[config.mk]
export PLATFORM = ihp-sg13g2
export DESIGN_NAME = anim_datapath
export DESIGN_NICKNAME = d
export VERILOG_FILES = /design/src/rtl/anim_pkg.sv /design/src/rtl/anim_frame_ticker.sv /design/src/rtl/anim_datapath.sv
export SDC_FILE = /design/constraint.sdc
export NUM_CORES = 1
export LEC_CHECK = 0
export BUFFER_PORTS_ARGS = -buffer_cell sg13g2_buf_2
export CORE_ASPECT_RATIO = 0.75
export CORE_MARGIN = 20
export CORE_UTILIZATION = 45
export CTS_BUF_LIST = sg13g2_buf_2
export DETAILED_ROUTE_END_ITERATION = 10
export MAX_ROUTING_LAYER = Metal4
export PLACE_DENSITY = 0.73
export SETUP_SLACK_MARGIN = 0.05
export SYNTH_ARGS = -nofsm -noshare
export SYNTH_HDL_FRONTEND = slang
export SYNTH_SLANG_ARGS = --single-unit
[constraint.sdc]
create_clock -name clock -period 1.5 [get_ports clock]
set_input_delay 0 -clock clock [delete_from_list [all_inputs] [get_ports clock]]
set_output_delay 0 -clock clock [all_outputs]
set_load 0.1 [all_outputs]
[src/rtl/anim_pkg.sv]
// anim_pkg: shared constants for the animation datapath.
//   - command code width, sprite size, pixel coordinate widths
//   - FSM state encodings
//   - waypoint (node) coordinate lookup helpers
package anim_pkg;

  localparam int CODE_W = 3;
  localparam int SPRITE = 4;
  localparam int X_W    = 8;
  localparam int Y_W    = 7;

  typedef logic [2:0] state_t;

  localparam state_t ST_IDLE      = 3'd0;
  localparam state_t ST_STEP_WAIT = 3'd1;
  localparam state_t ST_T_ERASE   = 3'd2;
  localparam state_t ST_T_MOVE    = 3'd3;
  localparam state_t ST_T_DRAW    = 3'd4;
  localparam state_t ST_T_WAIT    = 3'd5;
  localparam state_t ST_DONE      = 3'd6;

  // Top-left corner of the coin sprite at each waypoint.
  function automatic logic [X_W-1:0] node_x(input logic [CODE_W-1:0] k);
    logic [X_W-1:0] r;
    case (k)
      3'd0:    r = 8'd8;
      3'd1:    r = 8'd40;
      3'd2:    r = 8'd72;
      3'd3:    r = 8'd104;
      3'd4:    r = 8'd136;
      3'd5:    r = 8'd136;
      3'd6:    r = 8'd72;
      default: r = 8'd8;
    endcase
    return r;
  endfunction

  function automatic logic [Y_W-1:0] node_y(input logic [CODE_W-1:0] k);
    logic [Y_W-1:0] r;
    case (k)
      3'd0, 3'd1, 3'd2, 3'd3, 3'd4: r = 7'd56;
      default:                      r = 7'd24;
    endcase
    return r;
  endfunction

endpackage

[src/rtl/anim_frame_ticker.sv]
// anim_frame_ticker: free-running frame counter (0..DIV-1) with a one-cycle
// tick strobe in the cycle the counter wraps.
//   clock  - system clock
//   resetn - synchronous active-low reset (counter back to 0)
//   tick   - frame tick strobe
// Build option: ANIM_FAST_SIM_EN forces the divider to 4 cycles for
// simulation; otherwise FRAME_DIV is used.
module anim_frame_ticker #(
  parameter int FRAME_DIV = 833333
) (
  input  logic clock,
  input  logic resetn,
  output logic tick
);

`ifdef ANIM_FAST_SIM_EN
  localparam int DIV = 4;
`else
  localparam int DIV = FRAME_DIV;
`endif

  localparam int CW = (DIV > 1) ? $clog2(DIV) : 1;
  localparam logic [CW-1:0] LAST = CW'(DIV - 1);

  logic [CW-1:0] cnt;

  always_ff @(posedge clock) begin
    if (!resetn) begin
      cnt <= '0;
    end else if (cnt == LAST) begin
      cnt <= '0;
    end else begin
      cnt <= cnt + 1'b1;
    end
  end

  assign tick = (cnt == LAST);

endmodule

[src/rtl/anim_datapath.sv]
// anim_datapath: responder for the animation command interface. Executes
// timed step pauses and coin-sprite travel moves, plotting erase/redraw
// bursts to the VGA adapter one pixel of motion per frame.
//   clock, resetn         - system clock, synchronous active-low reset
//   step, travel          - command codes (0 = none)
//   done_step/done_travel - one-cycle completion pulses
//   busy                  - high whenever not IDLE
//   x, y, colour, plot    - VGA pixel write port
// Build option: ANIM_FAST_SIM_EN (see anim_frame_ticker).
//
// state      | meaning
// -----------+-------------------------------------------------
// IDLE       | waiting for a new step or travel code
// STEP_WAIT  | counting down step*STEP_UNIT frame ticks
// T_ERASE    | 16-pixel burst in BG_COLOUR at current position
// T_MOVE     | move one pixel toward target (x first, then y)
// T_DRAW     | 16-pixel burst in COIN_COLOUR at new position
// T_WAIT     | hold until next frame tick
// DONE       | one-cycle done pulse for the command just served
module anim_datapath
  import anim_pkg::*;
#(
  parameter int         FRAME_DIV   = 833333,
  parameter int         STEP_UNIT   = 30,
  parameter logic [2:0] COIN_COLOUR = 3'b110,
  parameter logic [2:0] BG_COLOUR   = 3'b000
) (
  input  logic              clock,
  input  logic              resetn,
  input  logic [CODE_W-1:0] step,
  input  logic [CODE_W-1:0] travel,
  output logic              done_step,
  output logic              done_travel,
  output logic              busy,
  output logic [X_W-1:0]    x,
  output logic [Y_W-1:0]    y,
  output logic [2:0]        colour,
  output logic              plot
);

  localparam int TCW = $clog2(7 * STEP_UNIT + 1);

  state_t            state, state_nxt;
  logic              tick;
  logic [CODE_W-1:0] step_srv, travel_srv, target;
  logic [X_W-1:0]    pos_x, x_hold, x_pix, tgt_x;
  logic [Y_W-1:0]    pos_y, y_hold, y_pix, tgt_y;
  logic [2:0]        colour_hold;
  logic [TCW-1:0]    tcnt;
  logic [3:0]        pix;
  logic              is_travel;
  logic              step_new, travel_new, at_target, plotting;

  anim_frame_ticker #(.FRAME_DIV(FRAME_DIV)) u_ticker (
    .clock  (clock),
    .resetn (resetn),
    .tick   (tick)
  );

  assign step_new   = (step != '0) && (step != step_srv);
  assign travel_new = (travel != '0) && (travel != travel_srv);
  assign tgt_x      = node_x(target);
  assign tgt_y      = node_y(target);
  assign at_target  = (pos_x == tgt_x) && (pos_y == tgt_y);
  assign plotting   = (state == ST_T_ERASE) || (state == ST_T_DRAW);
  // Raster order within the sprite: pix[1:0] is dx (inner), pix[3:2] is dy.
  assign x_pix      = pos_x + {6'd0, pix[1:0]};
  assign y_pix      = pos_y + {5'd0, pix[3:2]};

  always_ff @(posedge clock) begin
    if (!resetn) begin
      state <= ST_IDLE;
    end else begin
      state <= state_nxt;
    end
  end

  always_comb begin
    state_nxt = state;
    case (state)
      ST_IDLE: begin
        if (step_new) begin
          state_nxt = ST_STEP_WAIT;
        end else if (travel_new) begin
          if ((pos_x == node_x(travel)) && (pos_y == node_y(travel))) begin
            state_nxt = ST_DONE;
          end else begin
            state_nxt = ST_T_ERASE;
          end
        end
      end
      ST_STEP_WAIT: if (tcnt == '0) state_nxt = ST_DONE;
      ST_T_ERASE:   if (pix == 4'd15) state_nxt = ST_T_MOVE;
      ST_T_MOVE:    state_nxt = ST_T_DRAW;
      ST_T_DRAW: begin
        if (pix == 4'd15) state_nxt = at_target ? ST_DONE : ST_T_WAIT;
      end
      ST_T_WAIT:    if (tick) state_nxt = ST_T_ERASE;
      ST_DONE:      state_nxt = ST_IDLE;
      default:      state_nxt = ST_IDLE;
    endcase
  end

  always_comb begin
    busy        = (state != ST_IDLE);
    plot        = plotting;
    done_step   = (state == ST_DONE) && !is_travel;
    done_travel = (state == ST_DONE) && is_travel;
    x           = plotting ? x_pix : x_hold;
    y           = plotting ? y_pix : y_hold;
    colour      = colour_hold;
    if (state == ST_T_ERASE) colour = BG_COLOUR;
    if (state == ST_T_DRAW)  colour = COIN_COLOUR;
  end

  always_ff @(posedge clock) begin
    if (!resetn) begin
      step_srv    <= '0;
      travel_srv  <= '0;
      target      <= '0;
      pos_x       <= node_x(3'd0);
      pos_y       <= node_y(3'd0);
      tcnt        <= '0;
      pix         <= '0;
      is_travel   <= 1'b0;
      x_hold      <= '0;
      y_hold      <= '0;
      colour_hold <= '0;
    end else begin
      if (step == '0)   step_srv   <= '0;
      if (travel == '0) travel_srv <= '0;
      case (state)
        ST_IDLE: begin
          pix <= '0;
          if (step_new) begin
            step_srv  <= step;
            tcnt      <= TCW'(step * STEP_UNIT);
            is_travel <= 1'b0;
          end else if (travel_new) begin
            travel_srv <= travel;
            target     <= travel;
            is_travel  <= 1'b1;
          end
        end
        ST_STEP_WAIT: begin
          if (tick && (tcnt != '0)) tcnt <= tcnt - 1'b1;
        end
        ST_T_ERASE, ST_T_DRAW: begin
          pix         <= pix + 4'd1;
          x_hold      <= x_pix;
          y_hold      <= y_pix;
          colour_hold <= (state == ST_T_DRAW) ? COIN_COLOUR : BG_COLOUR;
        end
        ST_T_MOVE: begin
          if (pos_x < tgt_x)      pos_x <= pos_x + 1'b1;
          else if (pos_x > tgt_x) pos_x <= pos_x - 1'b1;
          else if (pos_y < tgt_y) pos_y <= pos_y + 1'b1;
          else if (pos_y > tgt_y) pos_y <= pos_y - 1'b1;
        end
        default: ;
      endcase
    end
  end

endmodule

[ihp-sg13g2_excerpts/config.mk]
# From ihp-sg13g2/config.mk (excerpt)
# The design's config.mk overrides what is set with ?=.
export DONT_USE_CELLS += \
sg13g2_lgcp_1 \
sg13g2_sighold \
sg13g2_slgcp_1 \
sg13g2_dfrbp_2
export IO_PLACER_V ?= Metal2
export IO_PLACER_H ?= Metal3
export MIN_ROUTING_LAYER    ?= Metal2
export MAX_ROUTING_LAYER    ?= Metal5
[ihp-sg13g2_excerpts/tech.lef]
# From ihp-sg13g2/lef/sg13g2_tech.lef (excerpt)
LAYER Metal2
  TYPE ROUTING ;
  DIRECTION VERTICAL ;
  PITCH 0.48 ;
  WIDTH 0.20 ;
END Metal2
LAYER Metal3
  TYPE ROUTING ;
  DIRECTION HORIZONTAL ;
  PITCH 0.42 ;
  WIDTH 0.20 ;
END Metal3
LAYER Metal4
  TYPE ROUTING ;
  DIRECTION VERTICAL ;
  PITCH 0.48 ;
  WIDTH 0.20 ;
END Metal4
LAYER Metal5
  TYPE ROUTING ;
  DIRECTION HORIZONTAL ;
  PITCH 0.42 ;
  WIDTH 0.20 ;
END Metal5
# From ihp-sg13g2/lef/sg13g2_stdcell.lef (excerpt)
SITE CoreSite
  CLASS CORE ;
  SIZE 0.48 BY 3.78 ;
END CoreSite
[ihp-sg13g2_excerpts/setRC.tcl]
# From ihp-sg13g2/setRC.tcl (excerpt)
# kohm/um and pF/um, for estimates until the routed wires are extracted.
set_layer_rc -layer Metal2 -resistance 2.53519E-03 -capacitance 1.69121E-04
set_layer_rc -layer Metal3 -resistance 1.54329E-03 -capacitance 1.82832E-04
set_layer_rc -layer Metal4 -resistance 6.31424E-04 -capacitance 1.66454E-04
set_layer_rc -layer Metal5 -resistance 6.84051E-04 -capacitance 8.57431E-05
set_wire_rc -signal -resistance 2.07259E-03 -capacitance 1.73072E-04
set_wire_rc -clock -resistance 2.48603E-03 -capacitance 1.44812E-04
[ihp-sg13g2_excerpts/cells.lib]
/* Parts of the Liberty data used for synthesis and timing (excerpt, values as in the source). It
   holds, for a selection of cell families, the type with the most instances after synthesis of the
   first run. Some cells of the worst setup path after layout of the first run are included. Delay
   tables are given for some arcs of that path, cut to the rows and columns near its slews and
   loads. Everything else is left out. */
/* ihp-sg13g2/lib/sg13g2_stdcell_typ_1p20V_25C.lib */
library (sg13g2_stdcell_typ_1p20V_25C) {
  delay_model : table_lookup;
  capacitive_load_unit (1,pf);
  leakage_power_unit : "1pW";
  time_unit : "1ns";
  voltage_unit : "1V";
  nom_temperature : 25;
  nom_voltage : 1.2;
  operating_conditions (sg13g2_stdcell_typ_1p20V_25C) {
    process : 1;
    temperature : 25;
    voltage : 1.2;
  }
  lu_table_template (TIMING_DELAY_7x7ds1) {
    variable_1 : input_net_transition;
    variable_2 : total_output_net_capacitance;
  }
  cell (sg13g2_a21oi_2) {
    area : 14.5152;
    pin (Y) {
      direction : "output";
      function : "!((A1*A2)+B1)";
      max_capacitance : 0.6;
      timing () {
        related_pin : "A2";
        timing_sense : negative_unate;
        timing_type : combinational;
        cell_rise (TIMING_DELAY_7x7ds1) {
          index_1 ("0.0186, 0.0966");
          index_2 ("0.001, 0.0468, 0.078");
          values ( \
            "0.0509954, 0.185723, 0.276053", \
            "0.0785486, 0.218856, 0.309313" \
          );
        }
      }
    }
    pin (A1) {
      direction : "input";
      capacitance : 0.00581304;
      rise_capacitance : 0.00575811;
      fall_capacitance : 0.00586796;
    }
    pin (A2) {
      direction : "input";
      capacitance : 0.00608028;
      rise_capacitance : 0.00617136;
      fall_capacitance : 0.0059892;
    }
    pin (B1) {
      direction : "input";
      capacitance : 0.00564011;
      rise_capacitance : 0.00578165;
      fall_capacitance : 0.00549856;
    }
  }
  cell (sg13g2_buf_8) {
    area : 23.5872;
    pin (X) {
      direction : "output";
      function : "A";
      max_capacitance : 2.4;
      timing () {
        related_pin : "A";
        timing_sense : positive_unate;
        timing_type : combinational;
        cell_rise (TIMING_DELAY_7x7ds1) {
          index_1 ("0.0186, 0.0966");
          index_2 ("0.001, 0.1872");
          values ( \
            "0.0558704, 0.128711", \
            "0.0936785, 0.167695" \
          );
        }
      }
    }
    pin (A) {
      direction : "input";
      capacitance : 0.00856578;
      rise_capacitance : 0.00870885;
      fall_capacitance : 0.00842272;
    }
  }
  cell (sg13g2_dfrbpq_1) {
    area : 48.9888;
    cell_leakage_power : 510.516;
    pin (Q) {
      direction : "output";
      function : "IQ";
      max_capacitance : 0.3;
    }
    pin (CLK) {
      direction : "input";
      capacitance : 0.00276968;
      rise_capacitance : 0.00296935;
      fall_capacitance : 0.00253673;
    }
    pin (D) {
      direction : "input";
      capacitance : 0.00141962;
      rise_capacitance : 0.00140953;
      fall_capacitance : 0.00142972;
    }
    pin (RESET_B) {
      direction : "input";
      capacitance : 0.00508666;
      rise_capacitance : 0.00509659;
      fall_capacitance : 0.00507838;
    }
    ff (IQ,IQN) {
      clear : "RESET_B'";
      clocked_on : "CLK";
      next_state : "D";
    }
  }
  cell (sg13g2_dfrbpq_2) {
    area : 50.8032;
    pin (Q) {
      direction : "output";
      function : "IQ";
      max_capacitance : 0.6;
      timing () {
        related_pin : "CLK";
        timing_sense : non_unate;
        timing_type : rising_edge;
        cell_rise (TIMING_DELAY_7x7ds1) {
          index_1 ("0.0186, 0.0966");
          index_2 ("0.001, 0.0468");
          values ( \
            "0.167479, 0.239245", \
            "0.205028, 0.276785" \
          );
        }
      }
    }
    pin (CLK) {
      direction : "input";
      capacitance : 0.00277906;
      rise_capacitance : 0.00297907;
      fall_capacitance : 0.00254571;
    }
    pin (D) {
      direction : "input";
      capacitance : 0.00142328;
      rise_capacitance : 0.00141333;
      fall_capacitance : 0.00143324;
    }
    pin (RESET_B) {
      direction : "input";
      capacitance : 0.00513072;
      rise_capacitance : 0.00514108;
      fall_capacitance : 0.00512209;
    }
    ff (IQ,IQN) {
      clear : "RESET_B'";
      clocked_on : "CLK";
      next_state : "D";
    }
  }
  cell (sg13g2_nor2_1) {
    area : 7.2576;
    cell_leakage_power : 82.9235;
    pin (Y) {
      direction : "output";
      function : "!(A+B)";
      max_capacitance : 0.3;
    }
    pin (A) {
      direction : "input";
      capacitance : 0.00304068;
      rise_capacitance : 0.00301218;
      fall_capacitance : 0.00306918;
    }
    pin (B) {
      direction : "input";
      capacitance : 0.00291906;
      rise_capacitance : 0.00299277;
      fall_capacitance : 0.00284534;
    }
  }
  cell (sg13g2_nor3_2) {
    area : 16.3296;
    pin (Y) {
      direction : "output";
      function : "!(A+B+C)";
      max_capacitance : 0.6;
      timing () {
        related_pin : "A";
        timing_sense : negative_unate;
        timing_type : combinational;
        cell_rise (TIMING_DELAY_7x7ds1) {
          index_1 ("0.0186, 0.0966");
          index_2 ("0.001, 0.0468");
          values ( \
            "0.0698204, 0.274513", \
            "0.0948904, 0.301871" \
          );
        }
      }
    }
    pin (A) {
      direction : "input";
      capacitance : 0.00575969;
      rise_capacitance : 0.00569391;
      fall_capacitance : 0.00582547;
    }
    pin (B) {
      direction : "input";
      capacitance : 0.0057518;
      rise_capacitance : 0.00575015;
      fall_capacitance : 0.00575344;
    }
    pin (C) {
      direction : "input";
      capacitance : 0.00557185;
      rise_capacitance : 0.00574315;
      fall_capacitance : 0.00540054;
    }
  }
  cell (sg13g2_o21ai_1) {
    area : 9.072;
    cell_leakage_power : 126.64;
    pin (Y) {
      direction : "output";
      function : "!((A1+A2)*B1)";
      max_capacitance : 0.3;
    }
    pin (A1) {
      direction : "input";
      capacitance : 0.00337155;
      rise_capacitance : 0.00346418;
      fall_capacitance : 0.00327892;
    }
    pin (A2) {
      direction : "input";
      capacitance : 0.0033406;
      rise_capacitance : 0.00352754;
      fall_capacitance : 0.00315366;
    }
    pin (B1) {
      direction : "input";
      capacitance : 0.00320963;
      rise_capacitance : 0.00329962;
      fall_capacitance : 0.00311964;
    }
  }
  cell (sg13g2_or2_1) {
    area : 9.072;
    pin (X) {
      direction : "output";
      function : "(A+B)";
      max_capacitance : 0.3;
      timing () {
        related_pin : "A";
        timing_sense : positive_unate;
        timing_type : combinational;
        cell_fall (TIMING_DELAY_7x7ds1) {
          index_1 ("0.0186, 0.0966, 0.174, 0.3294");
          index_2 ("0.001, 0.0234");
          values ( \
            "0.0927283, 0.157376", \
            "0.122088, 0.187558", \
            "0.142595, 0.209748", \
            "0.172335, 0.242905" \
          );
        }
      }
    }
    pin (A) {
      direction : "input";
      capacitance : 0.00246875;
      rise_capacitance : 0.0024593;
      fall_capacitance : 0.00247819;
    }
    pin (B) {
      direction : "input";
      capacitance : 0.00229712;
      rise_capacitance : 0.00234896;
      fall_capacitance : 0.00224527;
    }
  }
}
# == The excerpt's cells in the synthesized netlist of the first run ==
# synth_cells_by_type
cell,count,total_area_um2
nor2_1,81,587.9
dfrbpq_1,76,3723.1
o21ai_1,64,580.6
or2_1,10,90.7
a21oi_2,2,29.0
nor3_2,1,16.3
other types (32),424,4229.0
all cells,658,9256.7

# == Cell delays on the worst setup path of the routed design of the first run ==
# Extracted parasitics: loads include the wires, and delays are computed at the effective capacitance, not at the whole load.
# layout_path_start
kind,register to output
launch_clk_at_ns,0.3402
# layout_arcs
cell,pins,edges,wire_delay_in_ns,input_slew_ns,load_cap_pF,arc_delay_ns
dfrbpq_2,CLK->Q,rise->rise,0.0000,0.0721,0.0199,0.2228
buf_8,A->X,rise->rise,0.0003,0.0527,0.0173,0.0788
a22oi_1,B1->Y,rise->fall,0.0000,0.0235,0.0107,0.0814
nor3_2,A->Y,fall->rise,0.0001,0.0923,0.0086,0.1276
nand3_1,C->Y,rise->fall,0.0001,0.0961,0.0075,0.1237
or2_1,A->X,fall->fall,0.0001,0.1015,0.0087,0.1459
xnor2_1,B->Y,fall->fall,0.0002,0.0445,0.0069,0.1067
a21oi_2,A2->Y,fall->rise,0.0000,0.0663,0.0143,0.1080
buf_8,A->X,rise->rise,0.0002,0.0846,0.1030,0.1273
# layout_path_end
t_arrival_ns,1.4649
required_ns,1.5000
slack_ns,0.0351

==> results.toml, run 1 <==
[setup_path]
arrival_ns = 1.46
rr_endpoint = "pos_y[4]$_SDFFE_PN1P_"
r2r_slack_ns = 0.06
critical_path.endpoint_type = "output pin"
setup.worst_path.class = "reg2out"
critPathMaxFanout = 4
r2r.worst_path.cells = 10
crit_required_ns = 1.50
timing.rr.start = "target[0]$_SDFFE_PN0P_"
worstSetupStartpointType = "flop"

[synthesis]
post_synth_instance_area_um2 = 9260
synth-simple-area-share_pct = 26.6
most_used_flip_flop_cell_after_synthesis = "sg13g2_dfrbpq_1"
synth_comb_area_leader = "simple AND/OR/NAND/NOR gates"
netlist_instances = 658
synth_xor_xnor_area_share_pct = 7.84
synth.mux.area_fraction_pct = 1.76
synth.yosys.warnings = 1
synthesis.area_per_instance_um2 = 14.1
synth_compound_gate_area_share_pct = 16.0
ffs_latches_synth = 76
synth_cell_types = 38
synth-seq-area-share_pct = 40.2

[sta]
report.final.slew_viol_count = 0
rsz0062_at_grt = "yes"
fin_hold_ws_ns = 0.136
hold_viol_final = 0
min_period_ns = 1.46
clock.fmax_mhz = 683
setup_total_negative_slack_ns = 0
setup_viol_count_final = 0
fin_skew_ns = 0.0220
period_share_pct = 97.7
fanout_violations = 1
timing.slew.headroom_pct = 89.7
final.setup.worst_slack_ns = 0.0351
worst_pin_slew_ns = 0.258

[clock_network]
tritoncts.num_buffers = 17
insertion_delay_ns = 0.35
clock_sink_count = 76
cts.root.buffer_cell = "sg13g2_buf_2"
ctsLongestPathBuffers = 2
clk_pin_slew_worst_paths_ns = 0.07
cts_tree = "done"
htree_num_levels = 4

[routing]
drc_errors = 0
route.detailed.wl_per_inst_um = 21.1
firstDrtPassIters = 5
routed_via_density = 5.73
detail-route-antenna-nets = 0
detailedRoute.firstIterationViolations = 309
detailroute.via_count = 4879
totalWireLength_mm = 17.9

[placement]
port_buffer_cells = 28
hpwl_mm = 13.2
post-place-ws_ns = -0.0365
dp_cells = 777
gp_routability_congestion = 0.609

[grt]
grt_antenna_before_repair = 0
grt_remaining_overflow = 0
grt_first_pass_wirelength_mm = 28.3
number_of_global_route_vias_before_repair = 4785
largest_net_degree_at_the_start_of_global_routing = 17
grt_use_total_pct = 9.88

[layout]
seq_area_um2 = 3760
fillers = 1078
final_layout_size_suffix_gt1_share_pct = 17.7
finalNetCount = 857
n_antenna_cell = 0
flow.area_growth_from_synthesis_pct = 25.8
final_cell_mix = "sg13g2_buf_1 (96), sg13g2_nor2_1 (76), sg13g2_tiehi (76)"
fin_cells = 851
most_common_cell_after_layout_fill_and_taps_aside = "sg13g2_buf_1"
area_taken_by_multi_input_logic_gates_um2 = 5090

[min_path]
hold_path.startpoint = "step[2]"
hold_depth = 5
holdPathEnd = "step_srv[2]$_SDFF_PN0_"
worst_hold_path_type = "in2reg"

[power]
p_per_area_nw_per_um2 = 752
p_leak_nw = 590
max-vdd-ir-drop_v = 0.0237

[floorplan]
design.core.area_um2 = 20000
row_count = 32
ioPinCount = 30
design.die.area_um2 = 33800
tap_cells = 0
floorplan.die.width_um = 206
die-height_um = 164
floorplan.initialDensity_pct = 46.3

[status]
violations = "max-fanout violations"
run_status = "finished with violations"

[job]
timing.max_cap.violations = 0
==> sequential cells by signal, summed over array words and instances (netlist names), 4 cells and up <==
| signal | count |
|---|---|
| pix | 4 |
| pos_x | 8 |
| pos_y | 7 |
| tcnt | 8 |
| u_ticker.cnt | 20 |
| x_hold | 8 |
| y_hold | 7 |
==> stage by stage <==
step / util (%) / total power, W / instance area (um2)
after global placement: 53.0 / 0.00760 / 10600
after floorplan: - / 0.00614 / 9930
after CTS: 55.3 / 0.00851 / 11000
after global routing: 58.3 / 0.00913 / 11600
final: 58.3 / 0.00876 / 11600
after detailed placement: 53.0 / 0.00767 / 10600
==> synth_stat cells, types with 9 or more instances <==
cell type,number,share of area (%)
sg13g2_nor2_1,81,6.4
sg13g2_dfrbpq_1,76,40
sg13g2_o21ai_1,64,6.3
sg13g2_a21oi_1,58,5.7
sg13g2_nand2_1,53,4.2
sg13g2_buf_1,35,2.7
sg13g2_xnor2_1,35,5.5
sg13g2_and2_1,30,2.9
sg13g2_inv_1,30,1.8
sg13g2_nand3_1,19,1.9
sg13g2_nor3_1,19,1.9
sg13g2_buf_2,15,1.5
sg13g2_xor2_1,15,2.4
sg13g2_nor2b_1,13,1.3
sg13g2_a22oi_1,10,1.2
sg13g2_or2_1,10,0.98
sg13g2_a221oi_1,9,1.4
sg13g2_and3_1,9,1.2
sg13g2_mux2_1,9,1.8
sg13g2_nand4_1,9,1.1
==> report_power, final <==
part	internal, W	total (W)	switching, W
clock network	0.000229	0.000699	0.000470
registers	0.00322	0.00338	0.000161
logic	0.00196	0.00467	0.00272
total	0.00541	0.00876	0.00335
==> metal layers <==
layer   vias up  track usage [%]  wire length, um
Metal3      172             11.1             7810
Metal2     2140             17.8             9340
Metal4        0            0.258              789
Metal1     2567                -                -
Metal5        -                -                0
==> kinds of logic after synthesis <==
family	Yosys count
compound gates	151
xor+xnor	50
flops	76
buf+inv	91
mux	9
other cells	2
simple gates	279
==> area by class of cell <==
class	instances	share of cell area (%)
clock buffer	17	1.32
clock inverter	4	0.187
inverter	33	1.60
multi-input combinational	489	43.8
sequential	76	32.3
tie	77	4.80
timing repair buffer	155	16.0
==> timing repair <==
item | in CTS | in global routing
setup endpoints to repair | 29 | 45
setup buffers | 7 | 39
hold endpoints to repair | 10 | 0
hold buffers | 8 | 0
pin swaps | 8 | 48
gates resized for setup | 28 | 61
==> critical path: stages (launching register included) <==
cell and delay (ns):
sg13g2_dfrbpq_2 0.22, sg13g2_buf_8 0.08, sg13g2_a22oi_1 0.08, sg13g2_nor3_2 0.13, sg13g2_nand3_1 0.12, sg13g2_or2_1 0.15, sg13g2_xnor2_1 0.11, sg13g2_a21oi_2 0.11
sg13g2_buf_8 0.13
==> worst max path at each step <==
stage | from | end | depth (start not counted)
detailed placement | pos_x[7]$_SDFFE_PN0P_ | pos_x[4]$_SDFFE_PN0P_ | 8
global route | pos_x[1]$_SDFFE_PN0P_ | x[7] | 8
CTS | pos_x[1]$_SDFFE_PN0P_ | x[7] | 8
global placement | pos_x[7]$_SDFFE_PN0P_ | pos_x[4]$_SDFFE_PN0P_ | 8
finish | pos_x[1]$_SDFFE_PN0P_ | x[7] | 8
floorplan | state[0]$_SDFFE_PN0P_ | colour_hold[1]$_SDFFE_PN0P_ | 4
Power figures use the tool's default switching activity.
==> inputs of run 2 (changes only) <==
CORE_MARGIN = 17   (was 20)
PLACE_DENSITY = default   (was 0.73)
==> results.toml, run 2 (synthesis gave the netlist of run 1 again) <==
[routing]
drc_errors = 0
detailroute.via_count = 4960
routed_via_density = 5.77
detailedRoute.firstIterationViolations = 399
detail-route-antenna-nets = 0
totalWireLength_mm = 18.7
route.detailed.wl_per_inst_um = 21.7
firstDrtPassIters = 5

[clock_network]
ctsLongestPathBuffers = 2
clk_pin_slew_worst_paths_ns = 0.06
cts_tree = "done"
insertion_delay_ns = 0.34
tritoncts.num_buffers = 17
htree_num_levels = 4
cts.root.buffer_cell = "sg13g2_buf_2"
clock_sink_count = 76

[setup_path]
arrival_ns = 1.47
critical_path.max_stage_delay_ns = 0.22
setup.worst_path.class = "reg2out"
critPathMaxFanout = 5
slowest_stage = "sg13g2_dfrbpq_2"
r2r_slack_ns = 0.04
cp_top_family = "buffers and inverters"
rr_endpoint = "pos_x[6]$_SDFFE_PN0P_"
crit_required_ns = 1.50
timing.rr.start = "target[1]$_SDFFE_PN0P_"
cell_breakdown_of_the_critical_path = "buf_8 -> nand3_1 -> a21oi_2 -> nand3_1 -> buf_1 -> nor2_2 -> xnor2_1 -> a21oi_2 -> buf_16"
worst-path-buf-inv = 3
r2r.worst_path.cells = 8
critical_path.endpoint_type = "output pin"
worstSetupStartpointType = "flop"

[layout]
most_common_cell_after_layout_fill_and_taps_aside = "sg13g2_buf_1"
flow.area_growth_from_synthesis_pct = 25.8
largest_register_ffs = 20
final_core_utilization_pct = 58.3
final_cell_mix = "sg13g2_buf_1 (108), sg13g2_nor2_1 (77), sg13g2_tiehi (76)"
final_layout_size_suffix_gt1_share_pct = 16.4
max_flop_register = "u_ticker.cnt"
finalNetCount = 866
finish.instance_area_um2 = 11600
n_antenna_cell = 0

[floorplan]
ioPinCount = 30
floorplan.initialDensity_pct = 46.3
die-height_um = 158
tap_cells = 0
design.core.area_um2 = 20000
floorplan.die.width_um = 200
row_count = 32
design.die.area_um2 = 31600

[sta]
period_share_pct = 97.9
setup_viol_count_final = 0
report.final.slew_viol_count = 0
rsz0062_at_grt = "yes"
timing.slew.headroom_pct = 89.9
worst_pin_slew_ns = 0.253
clock.fmax_mhz = 681
hold_viol_final = 0
fin_skew_ns = 0.0130
fanout_violations = 1
min_period_ns = 1.47

[grt]
grt_first_pass_wirelength_mm = 29.1
grt_use_total_pct = 10.9
number_of_global_route_vias_before_repair = 4773
grt_remaining_overflow = 0
largest_net_degree_at_the_start_of_global_routing = 17
grt_antenna_before_repair = 0

[placement]
placement.cell_area_um2 = 10600
port_buffer_cells = 28
gp_routability_congestion = 0.587
hpwl_mm = 13.6

[status]
violations = "max-fanout violations"
run_status = "finished with violations"

[min_path]
hold_path.startpoint = "step[2]"
worst_hold_path_type = "in2reg"
hold_depth = 5
holdPathEnd = "step_srv[2]$_SDFF_PN0_"

[power]
p_per_area_nw_per_um2 = 752
p_leak_nw = 579
max-vdd-ir-drop_v = 0.0119

[job]
timing.max_cap.violations = 0
==> run 2: cell types whose count changed in the layout (fill, tap and decap cells not counted), sizes merged <==
cell	delta
buf	+10
dlygate4sd3	-1
==> run 2: cell type report <==
cell class	instances	area, um2
Clock buffer	17	154
Clock inverter	4	21.8
Fill cell	1121	8320
Inverter	33	192
Multi-Input combinational cell	489	5040
Sequential cell	76	3760
Tie cell	77	559
Timing Repair Buffer	164	1920
==> run 2: what timing repair did <==
| item | CTS | global route |
|---|---|---|
| endpoints found under the hold margin | 9 | 0 |
| resized for setup | 28 | 53 |
| endpoints found under the setup margin | 27 | 45 |
| gates cloned | 0 | 0 |
| pin swaps | 12 | 31 |
| setup buffers | 15 | 36 |
| hold buffers | 7 | 0 |
==> run 2: metrics by stage <==
step | total power [W] | setup TNS [ns] | worst slack, ns | std cells | hold WS [ns]
floorplan | 0.00614 | 0 | 0.00601 | 733 | 0.220
finish | 0.00876 | 0 | 0.0321 | 860 | 0.110
global route | 0.00917 | -0.578 | -0.148 | 860 | 0.0769
global placement | 0.00766 | 0 | 0.0744 | 782 | 0.229
detailed placement | 0.00773 | -0.0340 | -0.0340 | 782 | 0.241
CTS | 0.00856 | 0 | 0.00408 | 825 | 0.0898
==> run 2: worst register-to-register path, stage by stage, from the launching register on <==
cell             delay, ns
sg13g2_dfrbpq_2       0.22
sg13g2_buf_1          0.08
sg13g2_and3_1         0.08
sg13g2_a221oi_1       0.23
sg13g2_buf_2          0.16
sg13g2_nor2_1         0.04
sg13g2_nor2_1         0.13
sg13g2_nand4_1        0.21
sg13g2_mux2_1         0.18
==> run 2: how the worst max path moves through the flow <==
stage / from / end / slack, ns / cells past startpoint
after global placement: pos_x[7]$_SDFFE_PN0P_ / pos_x[6]$_SDFFE_PN0P_ / 0.07 / 8
after CTS: pos_x[3]$_SDFFE_PN1P_ / x[7] / 0.004 / 7
after floorplan: state[0]$_SDFFE_PN0P_ / colour_hold[1]$_SDFFE_PN0P_ / 0.006 / 4
after detailed placement: target[1]$_SDFFE_PN0P_ / pos_x[6]$_SDFFE_PN0P_ / -0.03 / 8
after global routing: pos_y[0]$_SDFFE_PN0P_ / y[6] / -0.15 / 9
final: pos_y[0]$_SDFFE_PN0P_ / y[6] / 0.03 / 9
==> run 2: power breakdown <==
| group | internal, W | switching [W] | total [W] |
|---|---|---|---|
| sequential | 0.00322 | 0.000147 | 0.00337 |
| combinational | 0.00196 | 0.00273 | 0.00468 |
| clock | 0.000229 | 0.000477 | 0.000707 |
==> run 2: metal layers <==
| layer | vias up | routed length (um) | track usage [%] |
|---|---|---|---|
| Metal1 | 2594 | - | - |
| Metal3 | 194 | 8070 | 12.4 |
| Metal2 | 2172 | 9650 | 19.6 |
| Metal5 | - | 0 | - |
| Metal4 | 0 | 934 | 0.145 |
